$ cat config.mk
export PLATFORM = asap7
export DESIGN_NAME = mod_counter
export DESIGN_NICKNAME = d
export VERILOG_FILES = /design/src/rtl/mod_counter_pkg.sv /design/src/rtl/mod_counter_clk_en_div.sv /design/src/rtl/mod_counter.sv
export SDC_FILE = /design/constraint.sdc
export NUM_CORES = 1
export LEC_CHECK = 0
export ABC_CLOCK_PERIOD_IN_PS = 380
export BUFFER_PORTS_ARGS = -buffer_cell BUFx2_ASAP7_75t_R
export CAP_MARGIN = 20
export CORE_MARGIN = 1.2
export CORE_UTILIZATION = 30
export CORNER = WC
export CTS_BUF_LIST = BUFx8_ASAP7_75t_R
export DETAILED_ROUTE_END_ITERATION = 10
export PLACE_DENSITY = 0.57
export SETUP_SLACK_MARGIN = 10.0
export SYNTH_ARGS = -nofsm -noshare
export SYNTH_HDL_FRONTEND = slang
export SYNTH_SLANG_ARGS = --single-unit
$ cat constraint.sdc
# times in ps, capacitances in fF
create_clock -name clk -period 380 [get_ports clk]
set_input_delay 57 -clock clk [delete_from_list [all_inputs] [get_ports clk]]
set_output_delay 57 -clock clk [all_outputs]
set_load 1 [all_outputs]
$ cat src/rtl/mod_counter_pkg.sv
// Shared types and helpers for the modulo counter and its enable divider.
// The priority encoding makes the clr > load > count > hold order explicit in one place.
package mod_counter_pkg;

    typedef enum logic [1:0] {
        PRIO_HOLD  = 2'd0,
        PRIO_COUNT = 2'd1,
        PRIO_LOAD  = 2'd2,
        PRIO_CLR   = 2'd3
    } prio_e;

    // Ceiling log2; sizes the prescaler counter (value >= 2 yields >= 1 bit).
    function automatic int clog2(input longint unsigned value);
        int result;
        result = 0;
        while ((64'd1 << result) < value) begin
            result = result + 1;
        end
        return result;
    endfunction

endpackage

$ cat src/rtl/mod_counter_clk_en_div.sv
// Gated-enable prescaler: emits a one-cycle tick every PRESCALE enabled cycles.
// The clock itself is never divided, so downstream logic stays on clk.
module mod_counter_clk_en_div
    import mod_counter_pkg::*;
#(
    parameter int unsigned PRESCALE = 1
) (
    input  logic clk,
    input  logic rst,
    input  logic en,
    input  logic clr,
    output logic tick
);

    generate
        if (PRESCALE == 1) begin : g_direct
            logic unused_inputs;
            assign unused_inputs = &{1'b0, clk, rst, clr};
            assign tick = en;
        end else begin : g_div
            localparam int PW = clog2(64'(PRESCALE));
            localparam logic [PW-1:0] LAST = PW'(PRESCALE - 1);

            logic [PW-1:0] pcnt_q;
            logic [PW-1:0] pcnt_d;

            // Holds while en is low, so a paused enable delays the tick cycle-for-cycle.
            always_comb begin
                pcnt_d = pcnt_q;
                if (clr) begin
                    pcnt_d = '0;
                end else if (en) begin
                    pcnt_d = (pcnt_q == LAST) ? '0 : pcnt_q + PW'(1);
                end
            end

            always_ff @(posedge clk or negedge rst) begin
                if (!rst) begin
                    pcnt_q <= '0;
                end else begin
                    pcnt_q <= pcnt_d;
                end
            end

            assign tick = en & (pcnt_q == LAST);
        end
    endgenerate

endmodule

$ cat src/rtl/mod_counter.sv
// Modulo up/down counter with load/clear, prescaled enable and cascade outputs.
// tc is combinational so a chained stage steps on the same edge this stage wraps.
module mod_counter
    import mod_counter_pkg::*;
#(
    parameter int unsigned     WIDTH    = 8,
    parameter longint unsigned MODULUS  = 10,
    parameter int unsigned     PRESCALE = 1,
    parameter longint unsigned INIT     = 0
) (
    input  logic             clk,
    input  logic             rst,
    input  logic             en,
    input  logic             up,
    input  logic             clr,
    input  logic             load,
    input  logic [WIDTH-1:0] load_val,
    output logic [WIDTH-1:0] q,
    output logic             tc,
    output logic             wrap
);

    localparam int              WP1      = WIDTH + 1;
    localparam logic [WIDTH-1:0] MAX_VAL  = WIDTH'(MODULUS - 1);
    localparam logic [WIDTH-1:0] INIT_VAL = WIDTH'(INIT);
    localparam logic [WP1-1:0]  MOD_EXT  = WP1'(MODULUS);

    logic [WIDTH-1:0] count_q;
    logic [WIDTH-1:0] count_d;
    logic             wrap_q;
    logic             wrap_d;
    logic             tick;
    logic             at_top;
    logic             at_zero;
    logic [WIDTH-1:0] load_clamped;
    prio_e            sel;

    // Prescaler restarts its period on either clear or load.
    mod_counter_clk_en_div #(
        .PRESCALE (PRESCALE)
    ) u_div (
        .clk  (clk),
        .rst  (rst),
        .en   (en),
        .clr  (clr | load),
        .tick (tick)
    );

    assign at_top  = (count_q == MAX_VAL);
    assign at_zero = (count_q == '0);

    // Compare one bit wider so MODULUS == 2**WIDTH never clamps.
    assign load_clamped = ({1'b0, load_val} >= MOD_EXT) ? MAX_VAL : load_val;

    always_comb begin
        if (clr) begin
            sel = PRIO_CLR;
        end else if (load) begin
            sel = PRIO_LOAD;
        end else if (tick) begin
            sel = PRIO_COUNT;
        end else begin
            sel = PRIO_HOLD;
        end
    end

    always_comb begin
        count_d = count_q;
        wrap_d  = 1'b0;
        case (sel)
            PRIO_CLR: begin
                count_d = '0;
            end
            PRIO_LOAD: begin
                count_d = load_clamped;
            end
            PRIO_COUNT: begin
                if (up) begin
                    count_d = at_top ? '0 : count_q + WIDTH'(1);
                    wrap_d  = at_top;
                end else begin
                    count_d = at_zero ? MAX_VAL : count_q - WIDTH'(1);
                    wrap_d  = at_zero;
                end
            end
            default: begin
                count_d = count_q;
            end
        endcase
    end

    always_ff @(posedge clk or negedge rst) begin
        if (!rst) begin
            count_q <= INIT_VAL;
            wrap_q  <= 1'b0;
        end else begin
            count_q <= count_d;
            wrap_q  <= wrap_d;
        end
    end

    assign tc   = (sel == PRIO_COUNT) & (up ? at_top : at_zero);
    assign q    = count_q;
    assign wrap = wrap_q;

endmodule

==> impl_metrics.yaml, run 1 <==
sta:
  hold_violations: 0
  finalSetupViolations: 6
  final_max_slew_viol_count: 0
  fin_ws_ps: -35.8
  tightestPinTransition_ps: 88.3
  holdWs_ps: 21.3
  rsz0062_at_grt: "yes"
  max_freq_mhz: 2410
  period_needed_ps: 416
  fin_crit_sh_pct: 109
  clock_skew_ps: 1.74
  fin_setup_tns_ps: -149
  slew-limit-headroom_pct: 72.4
setup_path:
  crit_path_end_kind: "register"
  cp.required_ps: 405
  arrival_ps: 440
  cp-start-kind: "register"
  cp_max_fo: 3
  crit_type: "register to register"
cts:
  cts.path.max_buffers: 2
  clkSinkCount: 9
  clockRootBuffer: "BUFx8"
  path_clk_slew_ps: 16
  clk_latency_ps: 59
  htree_levels: 1
  numCtsBuffers: 3
  cts_tree: "done"
outcome:
  outcome: "finished, violations left"
  violations: "negative setup slack"
synth:
  synth.most_common_cell: "INVx1"
  synthTopCellsByCount: "INVx1 (14), DFFASRHQNx1 (9), AND2x2 (6)"
  synth.largest_area_cell: "DFFASRHQNx1"
  synth_comb_area_leader: "simple AND/OR/NAND/NOR gates"
  yosys_warnings: 1
  synth-seq-area-share_pct: 27.9
  synth.cell_area_um2: 12.2
  synth_xor_area_share_pct: 6.56
  ys_types: 31
  synth_compound_area_share_pct: 26.7
  ys_top_cells_by_area: "DFFASRHQNx1 (28%), XNOR2x2 (5.2%), INVx1 (5.0%)"
  async_flop_share_pct: 100
  dominantRegCellSynth: "DFFASRHQNx1"
  syn_inst: 100
  synth-simple-area-share_pct: 27.4
  ys_ff_latch: 9
  synth.top_cell.area_share_pct: 27.9
  synth-adder-area-share_pct: 0
  syn_avg_cell_area_um2: 0.122
cells_and_area:
  drive_above_1_share_pct: 52.6
  diodes: 0
  final_util_pct: 45.5
  regArea_um2: 3.41
  final_area_um2: 17.9
  final_nets: 169
  multi_input_area_um2: 7.61
  area_growth_pct: 46.0
  fillers: 223
  stdcell_count: 200
place:
  io_buffers: 23
  gp_congestion: 0.478
  pre_cts_ws_ps: -13.0
  placed_area_um2: 16.2
  place_inst: 187
  dpl.hpwl_um: 236
route:
  wl_m2_um: 100
  drtIter0Drc: 30
  ant_nets: 0
  num_vias: 1142
  wl_um: 290
  wire_per_inst_um: 1.45
  drc_errors: 0
  wl_m3_um: 149
  wl_m4_um: 23
  first_pass_iters: 4
  viasPerCell: 5.71
global_route:
  grt_pass1_wl_um: 470
  grt_pass1_vias: 1093
  grt-ovfl-total: 0
  grt_usage_pct: 4.64
  grt_max_degree: 11
floorplan:
  fp.dieW_um: 8.79
  fp.dieArea_um2: 77.2
  die_h_um: 8.79
  core_um2: 39.2
  initial_core_util_pct: 31.2
  io_pins: 24
  num_rows: 23
power:
  ir_drop_mv: 1.97
  power.leakage_nw: 206
  p_per_area_nw_per_um2: 4040
  total_power_uw: 72.1
hold_path:
  hold_class: "input port to async pin"
flow_run:
  cap_viol_max_count: 0
-- sequential cells by signal, summed over array words and instances (netlist names) --
signal / cells
wrap: 1
q: 8
-- layer usage --
| metal | track usage, % | vias up | part of all wire (%) |
|---|---|---|---|
| M1 | - | 453 | - |
| M2 | 9.32 | 600 | 34 |
| M3 | 9.91 | 69 | 51 |
| M4 | 1.01 | 20 | 7.9 |
| M5 | 2.22 | 0 | 5.5 |
| M6 | 0 | 0 | 0 |
| M7 | 0 | - | 0 |
-- worst paths after layout --
check	startpoint	to	slack, ps	depth (start not counted)
worst max-delay path	q[0]	q[5]	-36	6
worst min-delay path	rst	q[0]	21	2
worst max register to register	q[0]	q[5]	-36	6
worst min register to register	q[7]	q[7]	111	2
max in group asynchronous	rst	q[5]	343	2
min in group clk	load_val[1]	q[1]	40	2
-- placed cells by master (no fill, tap or decap), types with 3 or more instances in the layout --
cell         count
BUFx8            3
AND2x2           6
INVx1           13
OA211x2          5
NAND2x1          3
TIEHIx1          9
AOI21x1          3
AO21x1           5
XNOR2x2          4
OAI21x1          4
DFFASRHQNx1      9
OA21x2           4
NOR2x1           5
OR4x1            5
BUFx2           41
AND3x1           3
OR3x1            3
BUFx3            7
-- layout make-up --
cell class / count / share of cell area (%)
well taps: 46 / 7.51
tie cells: 9 / 2.20
inverters: 14 / 3.59
clock buffers: 3 / 2.94
flip-flops and latches: 9 / 19.1
clock inverters: 1 / 0.245
repair buffers: 50 / 21.8
multi-input cells: 68 / 42.6
-- critical path, cell delays in order, from the launching register on --
cell and delay [ps]:
DFFASRHQNx1 104, BUFx3 41, OR4x1 61, OR3x2 60, OA211x2 56, AO21x1 37
OAI22x1 21
-- power breakdown --
group,internal (mW),total [mW],switching [mW]
clock,0.0213,0.0295,0.00821
sequential,0.0149,0.0155,0.000597
combinational,0.0148,0.0271,0.0122
total,0.0509,0.0721,0.0210
-- cells by family (layout without fill, tap and decap cells) --
kind of cell	Yosys count	after routing
other cells	1	9
simple gates	35	35
xor+xnor	5	5
flops	9	9
compound gates	28	28
buf+inv	22	68
-- repair_timing --
| action | in CTS | in global routing |
|---|---|---|
| resized for setup | 6 | 3 |
| pin swaps | 12 | 8 |
| gates cloned | 0 | 0 |
| endpoints found under the setup margin | 5 | 7 |
| hold buffers | 1 | 0 |
| setup buffers | 7 | 2 |
| endpoints found under the hold margin | 9 | 0 |
Note: power is estimated with default switching activity, not from simulation.
==> run 2: changes to the inputs <==
--- a/config.mk
+++ b/config.mk
@@ -8,12 +8,14 @@
 export ABC_CLOCK_PERIOD_IN_PS = 380
 export BUFFER_PORTS_ARGS = -buffer_cell BUFx2_ASAP7_75t_R
 export CAP_MARGIN = 20
+export CELL_PAD_IN_SITES_DETAIL_PLACEMENT = 1
+export CELL_PAD_IN_SITES_GLOBAL_PLACEMENT = 1
 export CORE_MARGIN = 1.2
 export CORE_UTILIZATION = 30
 export CORNER = WC
 export CTS_BUF_LIST = BUFx8_ASAP7_75t_R
 export DETAILED_ROUTE_END_ITERATION = 10
-export PLACE_DENSITY = 0.57
+export PLACE_DENSITY = 0.69
 export SETUP_SLACK_MARGIN = 10.0
 export SYNTH_ARGS = -nofsm -noshare
 export SYNTH_HDL_FRONTEND = slang
==> run 2 against run 1 <==
  * The flow finishes with violations (negative hold slack, negative setup slack)
  * First-iteration DRC count is 10% higher
  * Non-clock buffer count is 5 higher
  * Worst setup slack worse by 1.3 ps
  * Cell area is 0.24% higher
  * Critical path depth stayed put
  * Largest cell class unchanged
  * Largest power group unchanged
==> impl_metrics.yaml, run 2 (synthesis results as in run 1) <==
sta:
  fin_crit_sh_pct: 110
  tightestPinTransition_ps: 88.9
  max_freq_mhz: 2400
  fin_setup_tns_ps: -92.2
  holdWs_ps: -0.691
  period_needed_ps: 417
  finalSetupViolations: 5
  slew-limit-headroom_pct: 72.2
  final_max_slew_viol_count: 0
  clock_skew_ps: 1.63
  hold_violations: 4
  rsz0062_at_grt: "yes"
  fin_ws_ps: -37.1
place:
  dpl.hpwl_um: 271
  gp_congestion: 0.481
  io_buffers: 23
  pre_cts_ws_ps: -14.5
  placed_area_um2: 16.7
global_route:
  grt_max_degree: 11
  grt_pass1_wl_um: 557
  grt-ovfl-total: 0
  grt_usage_pct: 5.62
  grt_pass1_vias: 1169
floorplan:
  core_um2: 39.2
  num_rows: 23
  fp.dieArea_um2: 77.2
  die_h_um: 8.79
  io_pins: 24
  initial_core_util_pct: 31.2
  fp.dieW_um: 8.79
route:
  wl_m3_um: 175
  wl_m2_um: 122
  first_pass_iters: 2
  wire_per_inst_um: 1.64
  wl_um: 337
  num_vias: 1177
  viasPerCell: 5.74
  ant_nets: 0
  drtIter0Drc: 33
  drc_errors: 0
  wl_m4_um: 22
cells_and_area:
  diodes: 0
  fillers: 288
  mostFrequentLayoutCells: "BUFx2 (48), INVx1 (13), DFFASRHQNx1 (9), TIEHIx1 (9), BUFx3 (7)"
  final_area_um2: 17.9
  largest_register_ffs: 8
  final_util_pct: 45.6
  drive_above_1_share_pct: 53.5
  final_nets: 174
  area_growth_pct: 46.4
  final_common_cell: "BUFx2"
outcome:
  outcome: "finished, violations left"
  violations: "negative hold slack, negative setup slack"
setup_path:
  cp_max_fo: 2
  cp-start-kind: "register"
  cp.required_ps: 323
  crit_path_end_kind: "output pin"
  crit_type: "register to output pin"
  arrival_ps: 360
power:
  total_power_uw: 72.8
  power.leakage_nw: 209
  ir_drop_mv: 1.35
  switching_share_pct: 29.7
  p_int_uw: 51.0
  p_per_area_nw_per_um2: 4070
  p_comb_share_pct: 37.5
  power_frac_seq_pct: 21.5
  switching_power_uw: 21.6
  clock_power_share_pct: 41.0
cts:
  clk_latency_ps: 59
  htree_levels: 1
  numCtsBuffers: 3
  cts_hold_buf: 0
  clkSinkCount: 9
  path_clk_slew_ps: 17
  clockRootBuffer: "BUFx8"
  cts_tree: "done"
  cts.path.max_buffers: 2
hold_path:
  hold_class: "input port to async pin"
flow_run:
  cap_viol_max_count: 0
run 2: cell types whose count changed in the layout (fill, tap and decap cells not counted):
| cell | change |
|---|---|
| BUFx6f | -2 |
| AND5x1 | +1 |
| AND5x2 | -1 |
| BUFx2 | +7 |
run 2: metrics by stage:
stage / std cells / hold slack, ps
after global routing: 205 / 1.03
after detailed placement: 193 / 65.0
final: 205 / -0.691
after global placement: 193 / 64.1
after CTS: 203 / 0.218
after floorplan: 108 / 28.8
run 2: path summary, 6_finish.rpt:
check | start | end | slack (ps) | depth (start not counted)
setup / recovery | q[3] | tc | -37 | 6
max in group asynchronous | rst | q[3] | 364 | 1
hold / removal | rst | q[6] | -0.7 | 1
hold reg to reg | q[7] | q[7] | 108 | 2
setup reg to reg | q[3] | q[5] | -23 | 6
min in group clk | load_val[1] | q[1] | 45 | 2
run 2: area by class of cell:
class                      instances  area, um2  share of cell area (%)
timing repair buffer              55       4.11                    23.0
multi-input combinational         68       7.44                    41.5
clock inverter                     1     0.0437                   0.244
tap                               46       1.34                    7.49
sequential                         9       3.41                    19.1
tie                                9      0.394                    2.20
clock buffer                       3      0.525                    2.93
inverter                          14      0.642                    3.58
run 2: timing repair:
action	CTS	global route
gates resized for setup	4	0
setup buffers	6	3
pin swaps	7	2
endpoints found under the setup margin	6	7
run 2: routing by layer:
layer  track usage (%)  share of wire [%]  vias up
M1                   -                  -      463
M2                11.7                 36      634
M3                11.8                 52       63
M4                1.07                6.5       17
M5                2.67                4.7        0
M6                   0                  0        0
M7                   0                  0        -
run 2: power by group through the flow:
stage | clock network (mW) | logic [mW] | registers (mW)
after floorplan | 0 | 0.0167 | 0.0158
after global placement | 0 | 0.0249 | 0.0158
after detailed placement | 0 | 0.0252 | 0.0158
after CTS | 0.0300 | 0.0269 | 0.0156
after global routing | 0.0312 | 0.0289 | 0.0157
final | 0.0299 | 0.0273 | 0.0156
run 2: worst max-delay path, stage by stage, from the launching register on:
cell and delay, ps:
DFFASRHQNx1 93, BUFx3 39, INVx2 12, AND3x1 34
AO21x1 29, AND5x1 60, BUFx3 31
==> run 3: changes to the inputs <==
--- a/config.mk
+++ b/config.mk
@@ -15,6 +15,7 @@
 export CORNER = WC
 export CTS_BUF_LIST = BUFx8_ASAP7_75t_R
 export DETAILED_ROUTE_END_ITERATION = 10
+export HOLD_SLACK_MARGIN = 2.0
 export PLACE_DENSITY = 0.69
 export SETUP_SLACK_MARGIN = 10.0
 export SYNTH_ARGS = -nofsm -noshare
==> run 3 against run 2 <==
  * The flow finishes with violations (negative setup slack)
  * Clock skew about the same
  * Via count up 0.59%
  * Power increased by 0.20%
  * Combinational power hardly changed
  * Count of clock-buffer cells in the layout unchanged
  * Core utilization increased by 0.19 points
  * Sequential share of layout area decreased by 0.077 points
  * Critical path depth unchanged
  * Clock power barely moved
  * Sequential power hardly changed
  * Maximum frequency hardly changed
  * Die area did not move
  * Critical path type unchanged
  * Largest power group unchanged
==> impl_metrics.yaml, run 3 (synthesis results as in run 1) <==
outcome:
  outcome: "finished, violations left"
  violations: "negative setup slack"
route:
  ant_nets: 0
  drc_errors: 0
  wire_per_inst_um: 1.65
  first_pass_iters: 2
  viasPerCell: 5.75
  num_vias: 1184
  drtIter0Drc: 28
  wl_um: 339
floorplan:
  num_rows: 23
  io_pins: 24
  fp.dieArea_um2: 77.2
  die_h_um: 8.79
  initial_core_util_pct: 31.2
  core_um2: 39.2
  fp.dieW_um: 8.79
setup_path:
  arrival_ps: 360
  crit_path_end_kind: "output pin"
  cp-start-kind: "register"
  cp_max_fo: 2
  crit_type: "register to output pin"
  cp.required_ps: 323
cts:
  clockRootBuffer: "BUFx8"
  cts_tree: "done"
  clk_latency_ps: 59
  htree_levels: 1
  path_clk_slew_ps: 17
  numCtsBuffers: 3
  clkSinkCount: 9
  cts.path.max_buffers: 2
sta:
  slew-limit-headroom_pct: 72.2
  fin_ws_ps: -36.7
  rsz0062_at_grt: "yes"
  finalSetupViolations: 5
  final_max_slew_viol_count: 0
  tightestPinTransition_ps: 89.0
  hold_violations: 0
  period_needed_ps: 417
  clock_skew_ps: 1.64
  fin_setup_tns_ps: -92.3
  holdWs_ps: 21.8
  max_freq_mhz: 2400
  fin_crit_sh_pct: 110
power:
  total_power_uw: 73.0
  clock_power_share_pct: 40.9
  p_per_area_nw_per_um2: 4060
  p_int_uw: 51.1
  switching_power_uw: 21.6
  switching_share_pct: 29.7
  p_comb_share_pct: 37.7
  ir_drop_mv: 1.36
  power.leakage_nw: 210
  power_frac_seq_pct: 21.4
place:
  io_buffers: 23
  place_inst: 193
  dpl.hpwl_um: 271
  gp_congestion: 0.481
global_route:
  grt_pass1_vias: 1175
  grt-ovfl-total: 0
  grt_max_degree: 11
  grt_pass1_wl_um: 559
  grt_usage_pct: 5.63
cells_and_area:
  final_nets: 175
  area_growth_pct: 47.0
  mostFrequentLayoutCells: "BUFx2 (49), INVx1 (13), DFFASRHQNx1 (9), TIEHIx1 (9), BUFx3 (7)"
  drive_above_1_share_pct: 53.8
  final_util_pct: 45.8
  final_common_cell: "BUFx2"
  diodes: 0
  largest_register_ffs: 8
  stdcell_count: 206
hold_path:
  hold_class: "input port to async pin"
flow_run:
  cap_viol_max_count: 0
[run 3: worst max-delay path, stage by stage, from the launching register on]
cell         delay, ps
DFFASRHQNx1         93
BUFx3               39
INVx2               12
AND3x1              34
AO21x1              29
AND5x1              60
BUFx3               31
[run 3: cell type report]
class	count	area, um2
Inverter	14	0.642
Tap cell	46	1.34
Multi-Input combinational cell	68	7.44
Fill cell	288	21.3
Sequential cell	9	3.41
Clock buffer	3	0.525
Tie cell	9	0.394
Timing Repair Buffer	56	4.18
Clock inverter	1	0.0437
[run 3: metal layers]
| metal | global-route usage, % | up-vias | wire (um) |
|---|---|---|---|
| M7 | 0 | - | 0 |
| M6 | 0 | 0 | 0 |
| M5 | 2.67 | 0 | 16 |
| M4 | 1.07 | 17 | 22 |
| M3 | 11.9 | 62 | 176 |
| M2 | 11.7 | 640 | 123 |
| M1 | - | 465 | - |
[run 3: what timing repair did]
| action | in CTS | in global routing |
|---|---|---|
| endpoints found under the setup margin | 6 | 7 |
| pin swaps | 7 | 2 |
| resized for setup | 4 | 0 |
| setup buffers | 6 | 3 |
| hold endpoints to repair | 9 | 0 |
| hold buffers | 1 | 0 |
[run 3: worst paths after layout]
kind | startpoint | end | slack (ps) | cells after the start
min in group clk | load_val[1] | q[1] | 46 | 2
worst min-delay path | rst | q[6] | 22 | 2
worst min register to register | q[7] | q[7] | 108 | 2
worst max-delay path | q[3] | tc | -37 | 6
max in group asynchronous | rst | q[3] | 341 | 2
worst max register to register | q[3] | q[5] | -23 | 6
[run 3: stage by stage]
| stage | cell area, um2 | worst slack, ps |
|---|---|---|
| after floorplan | 12.6 | -28.8 |
| after global placement | 16.7 | -8.14 |
| after detailed placement | 16.7 | -14.5 |
| after CTS | 17.8 | -37.9 |
| after global routing | 18.0 | -51.3 |
| final | 18.0 | -36.7 |
[run 3: power by group through the flow]
| stage | combinational [mW] | clock, mW | sequential (mW) |
|---|---|---|---|
| floorplan | 0.0167 | 0 | 0.0158 |
| global placement | 0.0249 | 0 | 0.0158 |
| detailed placement | 0.0252 | 0 | 0.0158 |
| CTS | 0.0270 | 0.0300 | 0.0156 |
| global route | 0.0291 | 0.0312 | 0.0157 |
| finish | 0.0275 | 0.0299 | 0.0156 |
